### src/rtl/luma_pkg.sv
`default_nettype none
// ============================================================================
// luma_pkg : mode encodings, luma coefficients, rounding constant, RGB565 expand
// Rev 1.0
// ============================================================================
package luma_pkg;

  localparam logic [1:0] MODE_AVG   = 2'd0;
  localparam logic [1:0] MODE_BT601 = 2'd1;
  localparam logic [1:0] MODE_BT709 = 2'd2;
  localparam logic [1:0] MODE_GREEN = 2'd3;

  // 9-bit fields so the green-only weight of 256 fits
  typedef struct packed {
    logic [8:0] cr;
    logic [8:0] cg;
    logic [8:0] cb;
  } coef_t;

  localparam coef_t COEF_AVG   = '{cr: 9'd85, cg: 9'd86,  cb: 9'd85};
  localparam coef_t COEF_BT601 = '{cr: 9'd77, cg: 9'd150, cb: 9'd29};
  localparam coef_t COEF_BT709 = '{cr: 9'd54, cg: 9'd183, cb: 9'd19};
  localparam coef_t COEF_GREEN = '{cr: 9'd0,  cg: 9'd256, cb: 9'd0};

  localparam logic [16:0] ROUND_C = 17'd128;

  function automatic logic [23:0] expand_565(input logic [15:0] p);
    return {p[15:11], p[15:13], p[10:5], p[10:9], p[4:0], p[4:2]};
  endfunction

  function automatic coef_t coef_for(input logic [1:0] m);
    coef_t c;
    case (m)
      MODE_AVG:   c = COEF_AVG;
      MODE_BT601: c = COEF_BT601;
      MODE_BT709: c = COEF_BT709;
      default:    c = COEF_GREEN;
    endcase
    return c;
  endfunction

endpackage
`default_nettype wire

### src/rtl/luma_lane.sv
`default_nettype none
// ============================================================================
// luma_lane : one pixel's datapath -- products in stage 1, rounded luma in stage 2
// Rev 1.0
// ============================================================================
module luma_lane
  import luma_pkg::*;
#(
  parameter  int IN_FMT = 0,
  localparam int PW     = (IN_FMT == 0) ? 16 : 24
) (
  input  logic          clk,
  input  logic          rst_n,
  input  logic [PW-1:0] pix,
  input  logic [1:0]    mode_sel,
  input  logic          load_s1,
  input  logic          load_s2,
  output logic [7:0]    luma
);

  logic [23:0] rgb;
  coef_t       coef;
  logic [16:0] prod_r_d, prod_g_d, prod_b_d;
  logic [16:0] prod_r_q, prod_g_q, prod_b_q;
  logic [18:0] sum;
  logic [10:0] scaled;
  logic [7:0]  luma_d, luma_q;

  generate
    if (IN_FMT == 0) begin : g_rgb565
      assign rgb = expand_565(pix);
    end else begin : g_rgb888
      assign rgb = pix;
    end
  endgenerate

  always_comb begin
    coef     = coef_for(mode_sel);
    prod_r_d = prod_r_q;
    prod_g_d = prod_g_q;
    prod_b_d = prod_b_q;
    if (load_s1) begin
      prod_r_d = 17'(rgb[23:16]) * 17'(coef.cr);
      prod_g_d = 17'(rgb[15:8])  * 17'(coef.cg);
      prod_b_d = 17'(rgb[7:0])   * 17'(coef.cb);
    end
    sum    = 19'(prod_r_q) + 19'(prod_g_q) + 19'(prod_b_q) + 19'(ROUND_C);
    scaled = 11'(sum >> 8);
    luma_d = luma_q;
    if (load_s2) begin
      luma_d = (scaled > 11'd255) ? 8'hFF : scaled[7:0];
    end
  end

  always_ff @(posedge clk or negedge rst_n) begin
    if (!rst_n) begin
      prod_r_q <= '0;
      prod_g_q <= '0;
      prod_b_q <= '0;
      luma_q   <= '0;
    end else begin
      prod_r_q <= prod_r_d;
      prod_g_q <= prod_g_d;
      prod_b_q <= prod_b_d;
      luma_q   <= luma_d;
    end
  end

  assign luma = luma_q;

endmodule
`default_nettype wire

### src/rtl/color_to_luma_stream.sv
`default_nettype none
// ============================================================================
// color_to_luma_stream : streaming RGB565/RGB888 to 8-bit luma, 2-stage pipeline
// Rev 1.0
// ============================================================================
module color_to_luma_stream
  import luma_pkg::*;
#(
  parameter  int LANES  = 1,
  parameter  int IN_FMT = 0,
  localparam int PW     = (IN_FMT == 0) ? 16 : 24
) (
  input  logic                clk,
  input  logic                rst_n,
  input  logic [1:0]          mode,
  input  logic                in_valid,
  output logic                in_ready,
  input  logic [LANES*PW-1:0] in_data,
  input  logic                in_sof,
  input  logic                in_eol,
  output logic                out_valid,
  input  logic                out_ready,
  output logic [LANES*8-1:0]  out_data,
  output logic                out_sof,
  output logic                out_eol,
  output logic [15:0]         frame_pixels
);

  logic        v1_q, v1_d, v2_q, v2_d;
  logic        sof1_q, sof1_d, eol1_q, eol1_d;
  logic        sof2_q, sof2_d, eol2_q, eol2_d;
  logic [1:0]  mode_q, mode_d;
  logic [15:0] frame_pixels_q, frame_pixels_d;
  logic [16:0] fp_sum;
  logic        s2_ready, s1_load, s2_load, out_fire;
  logic [1:0]  lane_mode;

  always_comb begin
    s2_ready  = !v2_q || out_ready;
    in_ready  = !v1_q || s2_ready;
    s1_load   = in_valid && in_ready;
    s2_load   = v1_q && s2_ready;
    out_fire  = v2_q && out_ready;
    // a start-of-frame beat is already processed with the newly requested mode
    lane_mode = in_sof ? mode : mode_q;

    v1_d   = s1_load || (v1_q && !s2_ready);
    v2_d   = s2_ready ? v1_q : v2_q;
    sof1_d = s1_load ? in_sof : sof1_q;
    eol1_d = s1_load ? in_eol : eol1_q;
    sof2_d = s2_load ? sof1_q : sof2_q;
    eol2_d = s2_load ? eol1_q : eol2_q;
    mode_d = (s1_load && in_sof) ? mode : mode_q;

    fp_sum         = {1'b0, frame_pixels_q} + 17'(LANES);
    frame_pixels_d = frame_pixels_q;
    if (out_fire) begin
      if (sof2_q) frame_pixels_d = 16'(LANES);
      else        frame_pixels_d = fp_sum[16] ? 16'hFFFF : fp_sum[15:0];
    end
  end

  always_ff @(posedge clk or negedge rst_n) begin
    if (!rst_n) begin
      v1_q           <= 1'b0;
      v2_q           <= 1'b0;
      sof1_q         <= 1'b0;
      eol1_q         <= 1'b0;
      sof2_q         <= 1'b0;
      eol2_q         <= 1'b0;
      mode_q         <= MODE_BT601;
      frame_pixels_q <= '0;
    end else begin
      v1_q           <= v1_d;
      v2_q           <= v2_d;
      sof1_q         <= sof1_d;
      eol1_q         <= eol1_d;
      sof2_q         <= sof2_d;
      eol2_q         <= eol2_d;
      mode_q         <= mode_d;
      frame_pixels_q <= frame_pixels_d;
    end
  end

  generate
    for (genvar i = 0; i < LANES; i++) begin : g_lane
      luma_lane #(.IN_FMT(IN_FMT)) u_lane (
        .clk      (clk),
        .rst_n    (rst_n),
        .pix      (in_data[i*PW +: PW]),
        .mode_sel (lane_mode),
        .load_s1  (s1_load),
        .load_s2  (s2_load),
        .luma     (out_data[i*8 +: 8])
      );
    end
  endgenerate

  assign out_valid    = v2_q;
  assign out_sof      = sof2_q;
  assign out_eol      = eol2_q;
  assign frame_pixels = frame_pixels_q;

endmodule
`default_nettype wire

### config.mk
export PLATFORM = ihp-sg13g2
export DESIGN_NAME = color_to_luma_stream
export DESIGN_NICKNAME = d
export VERILOG_FILES = /design/src/rtl/luma_pkg.sv /design/src/rtl/luma_lane.sv /design/src/rtl/color_to_luma_stream.sv
export SDC_FILE = /design/constraint.sdc
export NUM_CORES = 1
export LEC_CHECK = 0
export BUFFER_PORTS_ARGS = -buffer_cell sg13g2_buf_4
export CAP_MARGIN = 5
export CORE_ASPECT_RATIO = 0.7
export CORE_MARGIN = 20
export CORE_UTILIZATION = 57
export CTS_CLUSTER_SIZE = 4
export DETAILED_ROUTE_END_ITERATION = 10
export GPL_TIMING_DRIVEN = 0
export PLACE_DENSITY = 0.79
export SLEW_MARGIN = 20
export SYNTH_ARGS = -nofsm -noshare
export SYNTH_HDL_FRONTEND = slang
export SYNTH_HIERARCHICAL = 1
export SYNTH_SLANG_ARGS = --single-unit
export TNS_END_PERCENT = 5
### constraint.sdc
create_clock -name clk -period 5.65 [get_ports clk]
set_clock_uncertainty 0.1 [all_clocks]
set_input_delay 0.8475 -clock clk [delete_from_list [all_inputs] [get_ports clk]]
set_output_delay 0.8475 -clock clk [all_outputs]
set_load 0.01 [all_outputs]
==> results of run 1 <==
==> worst max path at each step <==
stage | startpoint | endpoint | slack [ns] | cells after the start
after global placement | in_sof | g_lane[0].u_lane/prod_b_q[9] | 1.88 | 16
final | in_sof | g_lane[0].u_lane/prod_g_q[13] | 0.39 | 25
after global routing | in_sof | g_lane[0].u_lane/prod_g_q[13] | 0.26 | 25
after CTS | in_sof | g_lane[0].u_lane/prod_g_q[13] | 0.55 | 25
after detailed placement | in_sof | g_lane[0].u_lane/prod_g_q[13] | 0.25 | 25
after floorplan | in_sof | g_lane[0].u_lane/prod_r_q[14] | 2.63 | 18
==> cells in the final DEF (no fill, tap or decap), drive strengths merged <==
master and instances:
nor2 160, or2 36, nand4 12, nor2b 47
and3 14, a21o 41, xnor2 130, or4 4
and2 57, inv 52, dfrbpq 78, nand2 161
xor2 43, and4 5, buf 386, o21ai 181
or3 18, nor4 21, nand2b 57, mux2 35
a22oi 69, nand3 57, nand3b 18, a221oi 56
nor3 39, a21oi 158
==> state kept, by name (all words and copies together) (netlist names) <==
signal                  count
g_lane.u_lane/prod_g_q     16
out_valid                   1
mode_q                      2
g_lane.u_lane/prod_r_q     15
g_lane.u_lane/prod_b_q     15
v1_q                        1
out_eol                     1
out_sof                     1
sof1_q                      1
frame_pixels               16
eol1_q                      1
g_lane.u_lane/luma          8
==> kinds of logic after synthesis <==
group | Yosys count | synth area share [%]
xor gates and xnor gates | 173 | 12.1
AOI/OAI and AO/OA | 505 | 24.8
muxes | 35 | 3.05
buffers and inverters | 267 | 12.2
and+or+nand+nor | 706 | 29.6
DFF | 78 | 18.3
==> per-layer routing <==
layer,track usage (%),wire length [um],vias to the layer above
Metal5,0.465,1230,-
Metal3,24.5,27500,972
Metal1,-,-,6436
Metal4,0.870,4960,141
Metal2,29.6,23100,6170
==> cells in the mapped netlist (5+ instances only) <==
master    number
a21o_1        41
a21oi_1      158
a221oi_1      56
a22oi_1       69
and2_1        57
and3_1        14
and4_1         5
buf_1        121
buf_2         51
buf_4         24
buf_8         18
dfrbpq_1      78
inv_1         45
inv_2          5
mux2_1        35
nand2_1      159
nand2b_1      57
nand3_1       57
nand3b_1      18
nand4_1       12
nor2_1       158
nor2b_1       43
nor3_1        38
nor4_1        19
o21ai_1      181
or2_1         36
or3_1         18
xnor2_1      130
xor2_1        43
==> per-stage QoR <==
stage / hold WS [ns] / setup slack [ns] / total power, mW
2_1_floorplan: 0.164 / 2.63 / 2.85
3_3_place_gp: 0.176 / 1.88 / 3.30
3_5_place_dp: 0.183 / 0.251 / 3.41
4_1_cts: 0.198 / 0.555 / 4.05
5_1_grt: 0.219 / 0.256 / 4.35
6_report: 0.196 / 0.389 / 4.10
==> area by class of cell <==
class | instances | area (um^2) | area share (%)
Clock buffer | 17 | 749 | 3.26
Timing Repair Buffer | 152 | 1370 | 5.97
Clock inverter | 2 | 10.9 | 0.0474
Sequential cell | 78 | 3820 | 16.6
Buffer | 217 | 2250 | 9.80
Inverter | 50 | 281 | 1.22
Multi-Input combinational cell | 1419 | 14500 | 63.1
==> report_power, final <==
group | total [mW] | switching (mW) | internal (mW)
Sequential | 1.04 | 0.0611 | 0.980
Clock | 0.613 | 0.188 | 0.424
Combinational | 2.44 | 1.42 | 1.02
==> results.py, run 1 <==
metrics = {
    "worst_setup_path": {
        "startpoint_type": "input pin",
        "critPathSlowestCell": "o21ai_1",
        "cp_num_buf_inv": 17,
        "end_kind": "flip-flop",
        "r2r_start": "mode_q[0]",
        "critPathKind": "in2reg",
        "reg2reg_setup_slack_ns": 0.83,
        "crit_path_frequent_cell": "buf_1",
        "worst_ep_arrival_time_ns": 5.32,
        "rr_endpoint": "g_lane[0].u_lane/prod_g_q[13]",
        "crit_fanout": 8,
        "max_stage_delay_ns": 0.31,
        "cp.required_ns": 5.70,
        "rr_worst_depth": 24,
        "critPathTopFamily": "buffers and inverters",
    },
    "hold_path": {
        "min_from": "v1_q",
        "whs_path_depth": 1,
        "hold-path-endpoint": "out_valid",
        "hold_class": "reg2reg",
    },
    "timing": {
        "finalHoldViolCount": 0,
        "finalCriticalPeriod_ns": 5.26,
        "drv_slew": 0,
        "drv_fanout": 1,
        "finalSetupTns_ns": 0,
        "rsz0062_at_grt": "no",
        "fin_crit_sh_pct": 93.1,
        "tightestPinTransition_ns": 0.444,
        "setup_violations": 0,
        "fmax_mhz": 190,
        "slew_headroom_pct": 82.3,
    },
    "synth": {
        "yosys_warnings": 4,
        "syn_inst": 1764,
        "syn_area_per_cell_um2": 11.8,
        "synth-main-ff-cell": "dfrbpq_1",
        "synth_top_area_cell": "dfrbpq_1",
        "yosys_register_bits": 78,
        "syn-cell-area_mm2": 0.0208,
        "synth_area_leaders": "dfrbpq_1 (18%), xnor2_1 (9.1%), o21ai_1 (7.9%)",
        "ys_seq_area_share_pct": 18.3,
        "syn-num-nets": 1788,
        "synth_top_area_share_pct": 18.3,
        "ys_types": 36,
    },
    "cts": {
        "hold_buffers": 0,
        "cts_setup_buffers": 0,
        "insertion_delay_ns": 0.29,
        "clkTransAtPathRegs_ns": 0.03,
        "cts_tree": "built",
        "htree_levels": 4,
        "cts_sinks": 78,
        "cts_resized": 0,
        "cts_buffers": 17,
        "cts-root-buf": "buf_8",
        "cts_buffer_depth": 2,
    },
    "placed_design": {
        "placed_cell_area_mm2": 0.0222,
        "dpl.cell_count": 1916,
        "dp_hpwl_um": 46500,
        "place.gp.congestion": 0.560,
        "io_buffers": 37,
    },
    "die": {
        "dieArea_mm2": 0.0537,
        "io_pins": 52,
        "fp.dieW_um": 268,
        "start_util_pct": 58.9,
        "row_count": 41,
        "taps": 0,
        "fp.dieH_um": 200,
        "core_mm2": 0.0353,
    },
    "outcome": {
        "violations": "max-fanout violations",
        "status": "finished, violations left",
    },
    "final_layout": {
        "n_antenna_cell": 0,
        "drive_gt1_share_pct": 8.58,
        "area_growth_pct": 10.2,
        "finalCoreUtilization_pct": 65.0,
        "final_area_mm2": 0.0230,
        "layout.cells.non_filler": 1935,
        "fill_cells": 1887,
        "final_nets": 1959,
    },
    "route": {
        "remaining_drc_errors": 0,
        "drt_iter0_drc": 1326,
        "dr.pass1.iters": 5,
        "routed_wirelength_um": 56800,
        "wl_per_cell_um": 29.4,
        "postRouteAntennaNets": 0,
        "vias": 13700,
        "via_per_inst": 7.09,
    },
    "global_routing": {
        "grt_pass1_wl_um": 87300,
        "grt_max_degree": 17,
        "grt_use_total_pct": 13.7,
        "grt_antenna_before_repair": 0,
        "grt_pass1_vias": 13000,
        "grt_overflow": 0,
    },
    "power": {
        "power.leakage_nw": 908,
        "powerDensity_mw_per_mm2": 178,
        "vdd_drop_max_v": 0.00543,
    },
    "job": {
        "maxCapViolations": 0,
    },
}
No activity file was read; power rests on OpenSTA's default activity.
==> inputs of run 2 (changes only) <==
--- a/config.mk
+++ b/config.mk
@@ -18,5 +18,4 @@
 export SYNTH_ARGS = -nofsm -noshare
 export SYNTH_HDL_FRONTEND = slang
-export SYNTH_HIERARCHICAL = 1
 export SYNTH_SLANG_ARGS = --single-unit
 export TNS_END_PERCENT = 5
==> constraint.sdc (replaced) <==
create_clock -name clk -period 5.65 [get_ports clk]
set_clock_uncertainty 0.1 [all_clocks]
set_input_delay 0.565 -clock clk [delete_from_list [all_inputs] [get_ports clk]]
set_output_delay 0.565 -clock clk [all_outputs]
set_load 0.01 [all_outputs]
==> run 2 against run 1 <==
The run still ends with max-fanout violations unresolved; final area increased by 1.5%; wire length rose by 6.5%; via count grew 2.6%; power increased by 0.97%; combinational power about the same; core utilization up 0.59 points; worst setup slack gained 0.70 ns; clock power up 2%; fmax up 15%; die area increased by 0.89%; sequential power about the same; global-route usage up 0.81 points.
==> results.py, run 2 <==
metrics = {
    "outcome": {
        "status": "finished, violations left",
        "violations": "max-fanout violations",
    },
    "power": {
        "switching_share_pct": 40.3,
        "vdd_drop_max_v": 0.00773,
        "power.share.clock_pct": 15.2,
        "powerDensity_mw_per_mm2": 177,
        "p_int_mw": 2.47,
        "power.leakage_nw": 906,
        "power_switching_mw": 1.67,
        "p_seq_share_pct": 25.0,
        "comb_power_share_pct": 59.8,
    },
    "placed_design": {
        "place.gp.congestion": 0.609,
        "dp_hpwl_um": 49100,
        "io_buffers": 36,
    },
    "worst_setup_path": {
        "worst_ep_arrival_time_ns": 4.64,
        "rr_worst_depth": 26,
        "rr_endpoint": "g_lane[0].u_lane.prod_b_q[12]",
        "cp.required_ns": 5.72,
        "reg2reg_setup_slack_ns": 1.16,
        "crit_fanout": 8,
        "r2r_start": "mode_q[1]",
        "end_kind": "flip-flop",
        "startpoint_type": "input pin",
        "critPathKind": "in2reg",
    },
    "synth": {
        "synth_top_area_cell": "dfrbpq_1",
        "syn-num-nets": 1810,
        "ys_types": 43,
        "syn_inst": 1786,
        "synth_common_cells": "o21ai_1 (235), nand2_1 (169), a21oi_1 (160)",
        "synth_area_leaders": "dfrbpq_1 (18%), o21ai_1 (10%), xnor2_1 (8.0%)",
        "synth-main-ff-cell": "dfrbpq_1",
        "yosys_register_bits": 78,
        "yosys_warnings": 1,
        "synth_top_area_share_pct": 18.2,
        "yosysMostFrequentCell": "o21ai_1",
        "syn_area_per_cell_um2": 11.8,
        "syn-cell-area_mm2": 0.0211,
        "ys_seq_area_share_pct": 18.2,
    },
    "cts": {
        "cts-root-buf": "buf_8",
        "cts_tree": "built",
        "cts_setup_buffers": 0,
        "clkTransAtPathRegs_ns": 0.03,
        "insertion_delay_ns": 0.31,
        "cts_buffer_depth": 2,
        "cts_sinks": 78,
        "cts_resized": 0,
        "hold_buffers": 0,
        "htree_levels": 4,
        "cts_buffers": 17,
    },
    "timing": {
        "worst_hold_slack_ns": 0.197,
        "fin_crit_sh_pct": 80.8,
        "slew_headroom_pct": 81.4,
        "fmax_mhz": 219,
        "finalHoldViolCount": 0,
        "finalCriticalPeriod_ns": 4.57,
        "drv_fanout": 1,
        "setup_violations": 0,
        "drv_slew": 0,
        "rsz0062_at_grt": "no",
        "tightestPinTransition_ns": 0.465,
        "finalSetupTns_ns": 0,
    },
    "final_layout": {
        "final_cell_mix": "buf_1 (247), o21ai_1 (235), nand2_1 (169)",
        "final_nets": 2000,
        "n_antenna_cell": 0,
        "area_growth_pct": 10.7,
        "final_common_cell": "buf_1",
        "drive_gt1_share_pct": 9.92,
    },
    "route": {
        "remaining_drc_errors": 0,
        "wl_metal2_um": 23600,
        "via_per_inst": 7.12,
        "wl_per_cell_um": 30.6,
        "wl_metal4_um": 5660,
        "routed_wirelength_um": 60500,
        "vias": 14100,
        "metal3_length_um": 28200,
        "dr.pass1.iters": 5,
        "postRouteAntennaNets": 0,
        "drt_iter0_drc": 1491,
    },
    "die": {
        "row_count": 41,
        "fp.dieH_um": 201,
        "io_pins": 52,
        "start_util_pct": 59.2,
        "core_mm2": 0.0356,
        "dieArea_mm2": 0.0542,
        "fp.dieW_um": 270,
        "taps": 0,
    },
    "global_routing": {
        "grt_pass1_wl_um": 91800,
        "grt_overflow": 0,
        "grt_max_degree": 17,
        "grt_pass1_vias": 13500,
        "grt_use_total_pct": 14.5,
        "grt_antenna_before_repair": 0,
    },
    "hold_path": {
        "min_from": "frame_pixels[3]",
        "hold_class": "reg2reg",
        "whs_path_depth": 2,
        "hold-path-endpoint": "frame_pixels[3]",
    },
    "job": {
        "maxCapViolations": 0,
    },
}
run 2: changes by cell type in the layout (fill, tap and decap cells not counted), moves of 9 or more:
cell and change:
a22oi_1 +13, nand2b_1 -13, xnor2_1 -14, nor2b_1 -22
a221oi_1 -14, nor3_1 -9, nand2_1 +10, nor4_1 -9
o21ai_1 +54, or2_1 -10, mux2_1 -9, buf_1 +11
inv_1 +25, nor2_1 -11
run 2: per-layer routing:
layer | track usage (%) | share of wire (%) | up-vias
Metal5 | 1.63 | 5.0 | -
Metal4 | 1.50 | 9.3 | 241
Metal3 | 25.5 | 47 | 1072
Metal2 | 29.8 | 39 | 6210
Metal1 | - | - | 6554
run 2: how the worst max path moves through the flow:
| stage | slack (ns) | from | to | cells after the start |
|---|---|---|---|---|
| 2_1_floorplan | 2.85 | in_sof | g_lane[0].u_lane.prod_g_q[15] | 18 |
| 3_3_place_gp | 2.28 | in_sof | g_lane[0].u_lane.prod_g_q[12] | 17 |
| 3_5_place_dp | 0.93 | in_sof | g_lane[0].u_lane.prod_b_q[12] | 26 |
| 4_1_cts | 1.25 | in_sof | g_lane[0].u_lane.prod_b_q[12] | 26 |
| 5_1_grt | 0.94 | mode_q[1] | g_lane[0].u_lane.prod_b_q[12] | 26 |
| 6_report | 1.08 | in_sof | g_lane[0].u_lane.prod_b_q[12] | 26 |
run 2: final cells by class:
class | instances | area, um^2
sequential | 78 | 3820
fill | 1910 | 12200
inverter | 72 | 396
timing repair buffer | 171 | 1500
multi-input combinational | 1414 | 14300
buffer | 222 | 2510
clock buffer | 17 | 749
clock inverter | 2 | 10.9
run 2: per-stage QoR:
step                      std cells  worst slack, ns  instance area, um^2  power (mW)  util (%)
after floorplan                1786             2.85                21100        2.88         -
after global placement         1822             2.28                21600        3.31      60.7
after detailed placement       1957            0.928                22600        3.44      63.4
after CTS                      1976             1.25                23300        4.09      65.6
after global routing           1976            0.938                23300        4.39      65.6
final                          1976             1.08                23300        4.14      65.6
run 2: critical path, stage by stage:
cell and delay, ns:
buf_8 0.07, mux2_2 0.15, buf_8 0.07, buf_1 0.26, buf_16 0.15, buf_1 0.24
buf_8 0.15, buf_1 0.22, buf_2 0.16, buf_1 0.23, buf_4 0.18, buf_1 0.26
buf_2 0.20, buf_1 0.24, buf_1 0.21, buf_1 0.26, o21ai_1 0.11, nand3b_1 0.07
nand3_1 0.07, buf_1 0.11, nand2_1 0.07, a21oi_1 0.08, o21ai_1 0.15, a21oi_1 0.11
xor2_1 0.14, o21ai_1 0.11
run 2: cells by family after synthesis:
| logic type | share of synthesized area [%] |
|---|---|
| AND/OR/NAND/NOR | 27.1 |
| AO/OA/AOI/OAI | 27.1 |
| buffers and inverters | 13.8 |
| XOR/XNOR | 11.2 |
| flip-flops | 18.2 |
| multiplexers | 2.70 |
run 2: power by group through the flow:
stage                     clock network (mW)  registers [mW]  logic, mW
after floorplan                            0            1.03       1.85
after global placement                     0            1.04       2.27
after detailed placement                   0            1.04       2.40
after CTS                              0.633            1.04       2.42
after global routing                   0.658            1.05       2.68
final                                  0.627            1.04       2.47
==> inputs of run 3 (changes only) <==
- PLACE_DENSITY: 0.79 -> 0.82
- clock period: 5.65 -> 3.8 ns (I/O delays scaled with it)
==> run 3 against run 2 <==
The run still ends with max-fanout violations unresolved; core utilization up 0.16 points; critical path type is now reg2reg; final area rose by 0.24%; count of clock-buffer cells in the layout unchanged; global-route usage hardly changed; sequential power grew 48%; power rose by 49%; largest power group unchanged.
==> results.py, run 3 (synthesized netlist as in run 2, its figures left out) <==
metrics = {
    "outcome": {
        "status": "finished, violations left",
        "violations": "max-fanout violations",
    },
    "global_routing": {
        "grt_pass1_wl_um": 91800,
        "grt_max_degree": 17,
        "grt_pass1_vias": 13500,
        "grt_use_total_pct": 14.5,
        "grt_antenna_before_repair": 0,
        "grt_overflow": 0,
    },
    "power": {
        "vdd_drop_max_v": 0.00588,
        "total_power_mw": 6.14,
        "power.leakage_nw": 902,
        "power_switching_mw": 2.47,
        "p_seq_share_pct": 25.1,
        "power.share.clock_pct": 15.1,
        "p_int_mw": 3.67,
        "powerDensity_mw_per_mm2": 263,
        "switching_share_pct": 40.2,
        "comb_power_share_pct": 59.8,
    },
    "placed_design": {
        "dp_hpwl_um": 48800,
        "dpl.cell_count": 1957,
        "place.gp.congestion": 0.602,
        "io_buffers": 36,
    },
    "job": {
        "maxCapViolations": 0,
    },
    "die": {
        "row_count": 41,
        "start_util_pct": 59.2,
        "io_pins": 52,
        "fp.dieH_um": 201,
        "fp.dieW_um": 270,
        "taps": 0,
        "core_mm2": 0.0356,
        "dieArea_mm2": 0.0542,
    },
    "cts": {
        "cts_buffers": 17,
        "cts_sinks": 78,
        "htree_levels": 4,
        "hold_buffers": 0,
        "insertion_delay_ns": 0.29,
        "cts_buffer_depth": 2,
        "cts-root-buf": "buf_8",
        "cts_tree": "built",
        "clkTransAtPathRegs_ns": 0.03,
    },
    "final_layout": {
        "fill_cells": 1921,
        "final_nets": 2003,
        "register_area_mm2": 0.00382,
        "drive_gt1_share_pct": 10.7,
        "n_antenna_cell": 0,
        "final_common_cell": "o21ai_1",
        "final_cell_mix": "o21ai_1 (235), buf_1 (234), nand2_1 (169)",
        "layout.cells.non_filler": 1979,
        "area_growth_pct": 11.0,
        "multi_input_area_mm2": 0.0143,
    },
    "timing": {
        "tightestPinTransition_ns": 0.480,
        "drv_slew": 0,
        "fmax_mhz": 270,
        "slew_headroom_pct": 80.8,
        "finalCriticalPeriod_ns": 3.71,
        "fin_crit_sh_pct": 97.6,
        "setup_violations": 0,
        "drv_fanout": 1,
        "finalHoldViolCount": 0,
    },
    "route": {
        "remaining_drc_errors": 0,
        "postRouteAntennaNets": 0,
        "vias": 14200,
        "dr.pass1.iters": 5,
        "via_per_inst": 7.18,
        "drt_iter0_drc": 1529,
        "wl_per_cell_um": 30.5,
        "routed_wirelength_um": 60300,
    },
    "worst_setup_path": {
        "cp.required_ns": 3.85,
        "crit_path_frequent_cell": "buf_2",
        "end_kind": "flip-flop",
        "critPathSlowestCell": "dfrbpq_1",
        "critPathKind": "reg2reg",
        "critPathTopFamily": "buffers and inverters",
        "max_stage_delay_ns": 0.19,
        "worst_ep_arrival_time_ns": 3.76,
        "crit_fanout": 8,
        "cp_num_buf_inv": 16,
        "startpoint_type": "flip-flop",
    },
    "hold_path": {
        "hold_class": "in2reg",
    },
}
run 3: cell count changes in the layout (fill, tap and decap cells not counted):
cell,delta
buf_2,+15
buf_1,-13
buf_4,+1
run 3: area by class of cell:
type                            instances  share of cell area, %
Multi-Input combinational cell       1414                   61.3
Sequential cell                        78                   16.3
Buffer                                222                   10.7
Timing Repair Buffer                  174                   6.66
Clock buffer                           17                   3.21
Inverter                               72                   1.69
Clock inverter                          2                 0.0466
run 3: power by group through the flow:
stage | clock, mW | combinational [mW] | sequential, mW
3_5_place_dp | 0 | 3.57 | 1.55
4_1_cts | 0.934 | 3.60 | 1.54
5_1_grt | 0.968 | 4.00 | 1.56
6_report | 0.926 | 3.68 | 1.54
3_3_place_gp | 0 | 3.37 | 1.54
2_1_floorplan | 0 | 2.75 | 1.53
run 3: routing by layer:
layer | track usage [%] | vias to the layer above | wire length [um]
Metal1 | - | 6564 | -
Metal2 | 30.3 | 6324 | 23400
Metal3 | 24.7 | 1107 | 27400
Metal4 | 1.51 | 220 | 6170
Metal5 | 2.03 | - | 3370
run 3: repair_timing:
item	4_1_cts	5_1_grt
endpoints found under the setup margin	18	16
gates resized for setup	8	9
pin swaps	0	2
setup buffers	0	3
run 3: path summary, 6_finish.rpt:
check	from	to	slack (ns)	cells after the start
hold reg to reg	frame_pixels[3]	frame_pixels[3]	0.20	2
setup / recovery	mode_q[1]	g_lane[0].u_lane.prod_b_q[12]	0.09	26
hold / removal	mode[0]	mode_q[0]	0.16	2
min in group asynchronous	rst_n	mode_q[0]	0.53	2
max in group asynchronous	rst_n	g_lane[0].u_lane.prod_r_q[2]	2.36	5
setup reg to reg	mode_q[1]	g_lane[0].u_lane.prod_b_q[12]	0.09	26
run 3: worst register-to-register path: cells and delay by family, from the launching register on:
kind	cells	stage delay (ns)
compound gates	5	0.54
buf+inv	16	2.26
flops	1	0.19
xor+xnor	1	0.14
simple gates	3	0.22
mux	1	0.11
run 3: metrics by stage:
| step | setup slack, ns | hold WS [ns] | TNS, ns | cell area, um^2 | utilization [%] |
|---|---|---|---|---|---|
| after CTS | 0.0260 | 0.142 | 0 | 23300 | 65.6 |
| final | 0.0902 | 0.156 | 0 | 23400 | 65.7 |
| after global routing | -0.0104 | 0.135 | -0.0104 | 23400 | 65.7 |
| after floorplan | 1.19 | 0.162 | 0 | 21100 | - |
| after global placement | 0.637 | 0.184 | 0 | 21600 | 60.7 |
| after detailed placement | -0.737 | 0.194 | -9.03 | 22600 | 63.4 |
